$ cat config.mk
export PLATFORM = asap7
export DESIGN_NAME = stream_merge_4to1
export DESIGN_NICKNAME = d
export VERILOG_FILES = /design/src/rtl/stream_merge_4to1.sv
export SDC_FILE = /design/constraint.sdc
export NUM_CORES = 1
export LEC_CHECK = 0
export ABC_CLOCK_PERIOD_IN_PS = 530
export BUFFER_PORTS_ARGS = -buffer_cell BUFx2_ASAP7_75t_R
export CORE_MARGIN = 2.5
export CORE_UTILIZATION = 30
export CORNER = TC
export CTS_BUF_LIST = BUFx4_ASAP7_75t_R BUFx8_ASAP7_75t_R BUFx16f_ASAP7_75t_R
export DETAILED_ROUTE_END_ITERATION = 6
export PLACE_DENSITY = 0.62
export SYNTH_ARGS = -nofsm -noshare
export SYNTH_HDL_FRONTEND = slang
export SYNTH_SLANG_ARGS = --single-unit
$ cat constraint.sdc
# times in ps, capacitances in fF
create_clock -name clk -period 530 [get_ports clk]
set_clock_uncertainty 20 [all_clocks]
set_input_delay 26.5 -clock clk [delete_from_list [all_inputs] [get_ports clk]]
set_output_delay 26.5 -clock clk [all_outputs]
set_load 5 [all_outputs]
$ cat src/rtl/stream_merge_4to1.sv
// stream_merge_4to1: four valid/ready input streams merged onto one
// registered valid/ready output with per-beat round-robin arbitration.
//
// Ports:
//   clk, rst            clock, synchronous active-high reset
//   ctrl_wr_en/_data    write strobe and value for the input enable mask
//   in_data_N           input stream data (N = 0..3)
//   in_valid_N          input N presents a beat
//   in_ready_N          input N beat accepted this cycle (combinational)
//   out_data/out_src    registered merged beat and its source index
//   out_valid/out_ready output handshake
//   enable_mask         current enable mask (registered)
module stream_merge_4to1 #(
   parameter int DATA_WIDTH = 32
) (
   input  logic                  clk,
   input  logic                  rst,
   input  logic                  ctrl_wr_en,
   input  logic [3:0]            ctrl_wr_data,
   input  logic [DATA_WIDTH-1:0] in_data_0,
   input  logic [DATA_WIDTH-1:0] in_data_1,
   input  logic [DATA_WIDTH-1:0] in_data_2,
   input  logic [DATA_WIDTH-1:0] in_data_3,
   input  logic                  in_valid_0,
   input  logic                  in_valid_1,
   input  logic                  in_valid_2,
   input  logic                  in_valid_3,
   output logic                  in_ready_0,
   output logic                  in_ready_1,
   output logic                  in_ready_2,
   output logic                  in_ready_3,
   output logic [DATA_WIDTH-1:0] out_data,
   output logic [1:0]            out_src,
   output logic                  out_valid,
   input  logic                  out_ready,
   output logic [3:0]            enable_mask
);

   logic [3:0]            req;
   logic [3:0]            grant;
   logic [1:0]            gidx;
   logic                  found;
   logic [1:0]            rr_ptr;
   logic                  load;
   logic                  xfer;
   logic [DATA_WIDTH-1:0] sel_data;
   logic [1:0]            idx;

   assign load = !out_valid | out_ready;

   assign req = {in_valid_3, in_valid_2, in_valid_1, in_valid_0}
              & enable_mask;

   // First requester at or after rr_ptr, wrapping modulo 4.
   always_comb begin
      grant = 4'b0000;
      gidx  = 2'd0;
      found = 1'b0;
      idx   = 2'd0;
      for (int k = 0; k < 4; k++) begin
         idx = rr_ptr + 2'(k);
         if (!found && req[idx]) begin
            found       = 1'b1;
            gidx        = idx;
            grant[idx]  = 1'b1;
         end
      end
   end

   assign xfer = found & load & !rst;

   assign in_ready_0 = load & grant[0] & !rst;
   assign in_ready_1 = load & grant[1] & !rst;
   assign in_ready_2 = load & grant[2] & !rst;
   assign in_ready_3 = load & grant[3] & !rst;

   always_comb begin
      sel_data = in_data_0;
      unique case (gidx)
         2'd0: sel_data = in_data_0;
         2'd1: sel_data = in_data_1;
         2'd2: sel_data = in_data_2;
         2'd3: sel_data = in_data_3;
      endcase
   end

   always_ff @(posedge clk) begin
      if (rst) begin
         out_valid   <= 1'b0;
         out_data    <= '0;
         out_src     <= 2'd0;
         rr_ptr      <= 2'd0;
         enable_mask <= 4'b1111;
      end else begin
         if (ctrl_wr_en)
            enable_mask <= ctrl_wr_data;
         if (xfer) begin
            out_data  <= sel_data;
            out_src   <= gidx;
            out_valid <= 1'b1;
            rr_ptr    <= gidx + 2'd1;
         end else if (out_ready) begin
            // Draining with nothing new to load: empty the register,
            // leaving data and source as they were.
            out_valid <= 1'b0;
         end
      end
   end

endmodule

$ cat asap7_excerpts/config.mk
# Excerpt of asap7/config.mk
# The design's config.mk overrides what is set with ?=.
export DONT_USE_CELLS          = *x1p*_ASAP7* *xp*_ASAP7*
export DONT_USE_CELLS          += SDF* ICG*
export IO_PLACER_H             ?= M4
export IO_PLACER_V             ?= M5
export MIN_ROUTING_LAYER       ?= M2
export MIN_CLK_ROUTING_LAYER   ?= M4
export MAX_ROUTING_LAYER       ?= M7
$ cat asap7_excerpts/tech.lef
# Excerpt of asap7/lef/asap7_tech_1x_201209.lef
LAYER M1
  TYPE ROUTING ;
  DIRECTION VERTICAL ;
  PITCH 0.036 ;
  WIDTH 0.018 ;
END M1
LAYER M2
  TYPE ROUTING ;
  DIRECTION HORIZONTAL ;
  WIDTH 0.018 ;
  PITCH 0.045 0.036 ;
END M2
LAYER M3
  TYPE ROUTING ;
  DIRECTION VERTICAL ;
  PITCH 0.036 ;
  WIDTH 0.018 ;
END M3
LAYER M4
  TYPE ROUTING ;
  DIRECTION HORIZONTAL ;
  PITCH 0.048 ;
  WIDTH 0.024 ;
END M4
LAYER M5
  TYPE ROUTING ;
  DIRECTION VERTICAL ;
  PITCH 0.048 ;
  WIDTH 0.024 ;
END M5
LAYER M6
  TYPE ROUTING ;
  DIRECTION HORIZONTAL ;
  PITCH 0.064 ;
  WIDTH 0.032 ;
END M6
LAYER M7
  TYPE ROUTING ;
  DIRECTION VERTICAL ;
  PITCH 0.064 ;
  WIDTH 0.032 ;
  TYPE ROUTING ;
  DIRECTION VERTICAL ;
END M7
# Excerpt of asap7/lef/asap7sc7p5t_28_R_1x_220121a.lef
SITE asap7sc7p5t
  CLASS CORE ;
  SIZE 0.054 BY 0.270 ;
END asap7sc7p5t
$ cat asap7_excerpts/setRC.tcl
# Excerpt of asap7/setRC.tcl
# kohm/um and fF/um, for estimates until the routed wires are extracted.
set_layer_rc -layer M2 -resistance 4.62311E-02 -capacitance 1.84542E-01
set_layer_rc -layer M3 -resistance 3.63251E-02 -capacitance 1.53955E-01
set_layer_rc -layer M4 -resistance 2.03083E-02 -capacitance 1.89434E-01
set_layer_rc -layer M5 -resistance 1.93005E-02 -capacitance 1.71593E-01
set_layer_rc -layer M6 -resistance 1.18619E-02 -capacitance 1.76146E-01
set_layer_rc -layer M7 -resistance 1.25311E-02 -capacitance 1.47030E-01
set_wire_rc -signal -resistance 3.23151E-02 -capacitance 1.73323E-01
set_wire_rc -clock -resistance 5.13971E-02 -capacitance 1.44549E-01
$ cat asap7_excerpts/cells.lib
/* An excerpt, not the whole library; the values are those that the flow read. Cells: for some kinds
   of gate, the type with the most total area after synthesis. It also covers part of the worst
   setup path after layout. Delay tables are given for some arcs of that path, cut to the rows and
   columns near its slews and loads. The other tables are samples, cut to their first index points.
   All files have the units and conditions of the first. Everything else is left out. */
/* asap7/lib/NLDM/asap7sc7p5t_AO_RVT_TT_nldm_211120.lib.gz */
library (asap7sc7p5t_AO_RVT_TT_nldm_211120) {
  delay_model : table_lookup;
  capacitive_load_unit (1,ff);
  leakage_power_unit : "1pW";
  time_unit : "1ps";
  voltage_unit : "1V";
  input_threshold_pct_fall : 50;
  input_threshold_pct_rise : 50;
  nom_temperature : 25;
  nom_voltage : 0.7;
  output_threshold_pct_fall : 50;
  output_threshold_pct_rise : 50;
  slew_lower_threshold_pct_fall : 10;
  slew_lower_threshold_pct_rise : 10;
  slew_upper_threshold_pct_fall : 90;
  slew_upper_threshold_pct_rise : 90;
  operating_conditions (PVT_0P7V_25C) {
    process : 1;
    temperature : 25;
    voltage : 0.7;
  }
  lu_table_template (delay_template_7x7_x1) {
    variable_1 : input_net_transition;
    variable_2 : total_output_net_capacitance;
  }
  cell (AO21x1_ASAP7_75t_R) {
    area : 0.08748;
    pin (Y) {
      direction : output;
      function : "(A1 * A2) + (B)";
      timing () {
        related_pin : "A2";
        timing_sense : positive_unate;
        timing_type : combinational;
        cell_rise (delay_template_7x7_x1) {
          index_1 ("10, 20, 40");
          index_2 ("23.04, 46.08");
          values ( \
            "107.305, 198.041", \
            "110.225, 200.943", \
            "114.581, 205.303" \
          );
        }
      }
    }
    pin (A1) {
      direction : input;
      capacitance : 0.556025;
      rise_capacitance : 0.556025;
      fall_capacitance : 0.547479;
    }
    pin (A2) {
      direction : input;
      capacitance : 0.57002;
      rise_capacitance : 0.57002;
      fall_capacitance : 0.56961;
    }
    pin (B) {
      direction : input;
      capacitance : 0.570737;
      rise_capacitance : 0.56451;
      fall_capacitance : 0.570737;
    }
  }
  cell (AO221x1_ASAP7_75t_R) {
    area : 0.1458;
    leakage_power () {
      value : 116.07;
    }
    pin (Y) {
      direction : output;
      function : "(A1 * A2) + (B1 * B2) + (C)";
    }
    pin (A1) {
      direction : input;
      capacitance : 0.47191;
      rise_capacitance : 0.464921;
      fall_capacitance : 0.47191;
    }
    pin (A2) {
      direction : input;
      capacitance : 0.437606;
      rise_capacitance : 0.435392;
      fall_capacitance : 0.437606;
    }
    pin (B1) {
      direction : input;
      capacitance : 0.517836;
      rise_capacitance : 0.517645;
      fall_capacitance : 0.517836;
    }
    pin (B2) {
      direction : input;
      capacitance : 0.484954;
      rise_capacitance : 0.484954;
      fall_capacitance : 0.479405;
    }
    pin (C) {
      direction : input;
      capacitance : 0.481658;
      rise_capacitance : 0.475252;
      fall_capacitance : 0.481658;
    }
  }
}
/* asap7/lib/NLDM/asap7sc7p5t_INVBUF_RVT_TT_nldm_220122.lib.gz */
library (asap7sc7p5t_INVBUF_RVT_TT_nldm_211120) {
  lu_table_template (delay_template_7x7_x1) {
    variable_1 : input_net_transition;
    variable_2 : total_output_net_capacitance;
  }
  cell (BUFx2_ASAP7_75t_R) {
    area : 0.0729;
    pin (Y) {
      direction : output;
      function : "A";
      timing () {
        related_pin : "A";
        timing_sense : positive_unate;
        timing_type : combinational;
        cell_rise (delay_template_7x7_x1) {
          index_1 ("10, 20");
          index_2 ("1.44, 2.88, 5.76");
          values ( \
            "18.9382, 22.2233, 28.3809", \
            "22.2077, 25.515, 31.5351" \
          );
        }
      }
    }
    pin (A) {
      direction : input;
      capacitance : 0.534279;
      rise_capacitance : 0.534279;
      fall_capacitance : 0.53423;
    }
  }
}
/* asap7/lib/NLDM/asap7sc7p5t_OA_RVT_TT_nldm_211120.lib.gz */
library (asap7sc7p5t_OA_RVT_TT_nldm_211120) {
  cell (OA21x2_ASAP7_75t_R) {
    area : 0.10206;
    leakage_power () {
      value : 177.822;
    }
    pin (Y) {
      direction : output;
      function : "(A1 * B) + (A2 * B)";
    }
    pin (A1) {
      direction : input;
      capacitance : 0.554684;
      rise_capacitance : 0.547145;
      fall_capacitance : 0.554684;
    }
    pin (A2) {
      direction : input;
      capacitance : 0.584891;
      rise_capacitance : 0.583924;
      fall_capacitance : 0.584891;
    }
    pin (B) {
      direction : input;
      capacitance : 0.572654;
      rise_capacitance : 0.572654;
      fall_capacitance : 0.565111;
    }
  }
}
/* asap7/lib/NLDM/asap7sc7p5t_SEQ_RVT_TT_nldm_220123.lib */
library (asap7sc7p5t_SEQ_RVT_TT_nldm_220123) {
  lu_table_template (delay_template_7x7) {
    variable_1 : input_net_transition;
    variable_2 : total_output_net_capacitance;
  }
  power_lut_template (passive_power_template_7x1) {
    variable_1 : input_transition_time;
  }
  cell (DFFHQNx1_ASAP7_75t_R) {
    area : 0.2916;
    leakage_power () {
      value : 229.737;
    }
    pin (QN) {
      direction : output;
      function : "IQN";
      timing () {
        related_pin : "CLK";
        timing_sense : non_unate;
        timing_type : rising_edge;
        cell_rise (delay_template_7x7) {
          index_1 ("20, 40");
          index_2 ("5.76, 11.52");
          values ( \
            "77.9935, 101.628", \
            "83.3979, 107.046" \
          );
        }
      }
    }
    pin (CLK) {
      direction : input;
      capacitance : 0.474736;
      rise_capacitance : 0.474467;
      fall_capacitance : 0.474736;
      internal_power () {
        when : "(!D * !QN)";
        fall_power (passive_power_template_7x1) {
          index_1 ("5, 10, 20");
          values ( \
            "0.573837, 0.570405, 0.564506" \
          );
        }
      }
    }
    pin (D) {
      direction : input;
      capacitance : 0.558822;
      rise_capacitance : 0.558822;
      fall_capacitance : 0.555706;
    }
    ff (IQN,IQNN) {
      clocked_on : "CLK";
      next_state : "!D";
    }
  }
}
/* asap7/lib/NLDM/asap7sc7p5t_SIMPLE_RVT_TT_nldm_211120.lib.gz */
library (asap7sc7p5t_SIMPLE_RVT_TT_nldm_211120) {
  lu_table_template (delay_template_7x7_x1) {
    variable_1 : input_net_transition;
    variable_2 : total_output_net_capacitance;
  }
  cell (AND4x1_ASAP7_75t_R) {
    area : 0.10206;
    pin (Y) {
      direction : output;
      function : "(A * B * C * D)";
      timing () {
        related_pin : "B";
        timing_sense : positive_unate;
        timing_type : combinational;
        cell_rise (delay_template_7x7_x1) {
          index_1 ("80, 160, 320");
          index_2 ("0.72, 1.44");
          values ( \
            "42.0412, 46.3338", \
            "51.1618, 55.6198", \
            "64.4875, 69.4905" \
          );
        }
      }
    }
    pin (A) {
      direction : input;
      capacitance : 0.59462;
      rise_capacitance : 0.593463;
      fall_capacitance : 0.59462;
    }
    pin (B) {
      direction : input;
      capacitance : 0.552521;
      rise_capacitance : 0.552521;
      fall_capacitance : 0.541169;
    }
    pin (C) {
      direction : input;
      capacitance : 0.549304;
      rise_capacitance : 0.549304;
      fall_capacitance : 0.53609;
    }
    pin (D) {
      direction : input;
      capacitance : 0.567779;
      rise_capacitance : 0.567779;
      fall_capacitance : 0.554802;
    }
  }
  cell (OR3x1_ASAP7_75t_R) {
    area : 0.08748;
    pin (Y) {
      direction : output;
      function : "(A) + (B) + (C)";
      timing () {
        related_pin : "B";
        timing_sense : positive_unate;
        timing_type : combinational;
        cell_rise (delay_template_7x7_x1) {
          index_1 ("80, 160, 320");
          index_2 ("0.72, 1.44, 2.88");
          values ( \
            "28.2969, 31.4438, 37.3344", \
            "35.3496, 38.7073, 44.6286", \
            "43.5154, 47.1063, 53.3978" \
          );
        }
      }
    }
    pin (A) {
      direction : input;
      capacitance : 0.591509;
      rise_capacitance : 0.591509;
      fall_capacitance : 0.589412;
    }
    pin (B) {
      direction : input;
      capacitance : 0.553062;
      rise_capacitance : 0.541743;
      fall_capacitance : 0.553062;
    }
    pin (C) {
      direction : input;
      capacitance : 0.553348;
      rise_capacitance : 0.540973;
      fall_capacitance : 0.553348;
    }
  }
}
Cells and area after synthesis, for the excerpt's cell types:

Instances and area
* DFFHQNx1: count 41, area of all instances 11.956 sq um
* OA21x2: count 100, area of all instances 10.206 sq um
* AO221x1: count 29, area of all instances 4.228 sq um
* AO21x1: count 42, area of all instances 3.674 sq um
* BUFx2: count 21, area of all instances 1.531 sq um
* AND4x1: count 3, area of all instances 0.306 sq um
* OR3x1: count 3, area of all instances 0.262 sq um
* types not in the excerpt (25): count 132, area of all instances 11.489 sq um
* total: count 371, area of all instances 43.653 sq um

Cell delays on the worst setup path of the routed design:

Extracted parasitics: loads include the wires, and delays are computed at the effective capacitance, not at the whole load.

* path kind: register to output
* clock arrival at the launching flip-flop: 59.1 ps

Arc by arc
* DFFHQNx1: arc CLK->QN, edges rise->rise, wire delay to the input 0.0 ps, slew at the input 27.3 ps, load 8.30 fF, arc delay 90.1 ps, output arrival 149.1 ps
* OR3x1: arc B->Y, edges rise->rise, wire delay to the input 0.7 ps, slew at the input 85.2 ps, load 1.69 fF, arc delay 32.9 ps, output arrival 182.7 ps
* AO21x1: arc A2->Y, edges rise->rise, wire delay to the input 0.1 ps, slew at the input 19.3 ps, load 25.74 fF, arc delay 117.6 ps, output arrival 300.4 ps
* AND4x1: arc B->Y, edges rise->rise, wire delay to the input 5.5 ps, slew at the input 242.9 ps, load 0.73 fF, arc delay 58.1 ps, output arrival 364.0 ps
* BUFx2: arc A->Y, edges rise->rise, wire delay to the input 0.1 ps, slew at the input 18.8 ps, load 5.42 fF, arc delay 30.1 ps, output arrival 394.2 ps

* data arrival time: 394.8 ps
* data required time: 483.5 ps
* path slack: 88.7 ps

==> out/qor.yml <==
final_max_slew_viol_count: 0
hold_class: "in -> reg"
ff2ff_path_depth: 7
ys_types: 32
clk_pin_slew_ps: 27
cts_tree: "built"
fillCellCount: 750
multi_input_area_um2: 26.6
power_density_nw_per_um2: 5950
port_buffers: 182
finalWirelength_mm: 1.66
hp-start: "ctrl_wr_en"
std_cell_rows: 43
timing_hold_violations_final: 0
initial_utilization_pct: 31.4
seq_area_um2: 12.0
tns_ps: 0
final_common_cell: "BUFx2"
wl_m2_um: 532
nNetsFinal: 750
syn_avg_cell_area_um2: 0.118
drt_first_iter_violations: 158
critPathKind: "reg -> out"
drtAntennaViolNets: 0
leakage_nw: 52.9
fin_crit_ps: 441
maxCapViolCount: 0
comb_power_share_pct: 52.8
die-height_um: 17.1
cts_htree_levels: 2
sw_frac_of_total_pct: 36.4
sequentialPowerShare_pct: 31.3
final_cell_mix: "BUFx2, OA21x2, AO21x1, DFFHQNx1, INVx1"
synth_nets: 511
hold-path-endpoint: "enable_mask[0]$_SDFFE_PP1P_"
rsz0062_at_grt: "no"
post_drt_wl_per_cell_um: 2.39
max_slew_margin_pct: 16.8
worstPathRequired_ps: 484
ys_warn_count: 1
dpl.hpwl_mm: 1.29
vias: 4561
worstSetupStartpointType: "flip-flop"
worst-endpoint-arrival_ps: 395
cp_max_fo: 34
grt-ovfl-total: 0
drive_gt1_share_pct: 65.1
viasPerCell: 6.54
area_delta_synth_final_pct: 45.6
postSynthRegisterBits: 41
dieWidth_um: 17.1
die_area_um2: 291
gp_congestion: 0.534
status: "finished clean"
grt_usage_pct: 6.68
clkPwrFrac_pct: 15.9
m3_length_um: 663
setup_viol: 0
regToRegSetupSlack_ps: 152
cts_made_buffers: 5
grt_pass1_wl_mm: 2.38
drc_errors: 0
pre_cts_ws_ps: 156
m4WireLength_um: 244
root_buffer: "BUFx4"
p_int_mw: 0.241
setup_ws_ps: 88.7
synth_cells: 371
regToRegEndpoint: "out_data[27]$_SDFFE_PP0P_"
core_area_um2: 139
grt_max_degree: 37
r2r_start: "rr_ptr[0]$_SDFFE_PP0P_"
fmax_mhz: 2270
cts_sinks: 41
drtPass1Iterations: 4
worstHoldPathCells: 4
clock_path_buffers: 2
antenna_cells: 0
ios: 183
syn_area_um2: 43.7
ys_seq_area_share_pct: 27.4
clock_latency_ps: 59
cp-end-kind: "output pin"
power.switching_mw: 0.138
grt_pass1_vias: 4332
irDropWorstVdd_mv: 1.77
period_share_pct: 83.3
worst_pin_slew_ps: 266
[power by group through the flow]
stage / Sequential, mW / Combinational, mW / Clock, mW
5_1_grt: 0.119 / 0.210 / 0.0636
6_report: 0.118 / 0.200 / 0.0601
4_1_cts: 0.118 / 0.201 / 0.0609
3_3_place_gp: 0.122 / 0.186 / 0
2_1_floorplan: 0.120 / 0.150 / 0
3_5_place_dp: 0.122 / 0.188 / 0
[state kept, by name, summed over array words and instances (netlist names)]
register / count
out_data: 32
rr_ptr: 2
out_src: 2
out_valid: 1
enable_mask: 4
[critical path, stage by stage (launching register included)]
cell,delay (ps)
DFFHQNx1,90
OR3x1,33
AO21x1,118
AND4x1,58
BUFx2,30
[through the flow]
stage	hold WS (ps)	area, µm²	power, mW	cells	util, %
3_5_place_dp	42.9	57.1	0.310	612	41.0
4_1_cts	0.367	63.1	0.380	691	45.3
5_1_grt	-0.0148	63.6	0.392	697	45.7
6_report	1.58	63.6	0.378	697	45.7
3_3_place_gp	42.9	56.9	0.308	611	40.9
2_1_floorplan	26.5	43.7	0.270	371	-
[repair_timing]
item,CTS,global route
setup buffers,0,0
endpoints found under the hold margin,39,6
hold buffers,71,6
resized for setup,0,0
[layer usage]
metal / vias up / track usage [%]
M7: - / 0
M6: 2 / 0
M5: 4 / 5.39
M4: 125 / 4.87
M3: 343 / 11.7
M2: 2267 / 11.4
M1: 1820 / -
[kinds of logic (layout without fill, tap and decap cells)]
kind of cell / Yosys count / after routing / synth area share [%]
compound gates: 189 / 189 / 47.3
flops: 41 / 41 / 27.4
buf+inv: 77 / 317 / 11.7
simple gates: 64 / 64 / 13.7
[cell usage after synthesis]
cell type,instances,area (µm²)
AND4x1,3,0.306
AND3x1,33,2.89
INVx2,1,0.0583
AOI21x1,5,0.583
AO21x1,42,3.67
NAND2x2,1,0.146
AND2x2,3,0.262
OA21x2,100,10.2
AOI22x1,1,0.146
NAND2x1,7,0.612
OR4x1,2,0.204
INVx1,39,1.71
OA211x2,2,0.233
AO221x2,3,0.481
OR2x2,5,0.437
AO221x1,29,4.23
INVx5,1,0.102
BUFx3,5,0.437
BUFx6f,7,1.02
AOI211x1,1,0.175
DFFHQNx1,41,12.0
AO211x2,1,0.233
BUFx2,21,1.53
AO22x1,1,0.131
INVx4,2,0.175
NOR2x1,3,0.262
AOI221x1,1,0.204
AND2x4,4,0.583
AO21x2,1,0.102
INVx3,1,0.0729
OAI21x1,2,0.233
OR3x1,3,0.262
[worst max path at each step]
stage	start	endpoint	slack (ps)	cells past startpoint
5_1_grt	rr_ptr[1]$_SDFFE_PP0P_	in_ready_1	78	4
2_1_floorplan	enable_mask[0]$_SDFFE_PP1P_	in_ready_1	226	7
3_3_place_gp	rr_ptr[0]$_SDFFE_PP0P_	out_data[22]$_SDFFE_PP0P_	160	7
6_report	rr_ptr[1]$_SDFFE_PP0P_	in_ready_1	89	4
3_5_place_dp	rr_ptr[0]$_SDFFE_PP0P_	out_data[29]$_SDFFE_PP0P_	156	7
4_1_cts	rr_ptr[1]$_SDFFE_PP0P_	in_ready_1	91	4
[area by class of cell]
class                           count  area share (%)
Timing Repair Buffer              265            30.7
Sequential cell                    41            18.8
Clock inverter                      1           0.115
Tap cell                           86            3.95
Inverter                           44            3.33
Multi-Input combinational cell    253            41.8
Clock buffer                        7            1.24
Power figures use the tool's default switching activity.
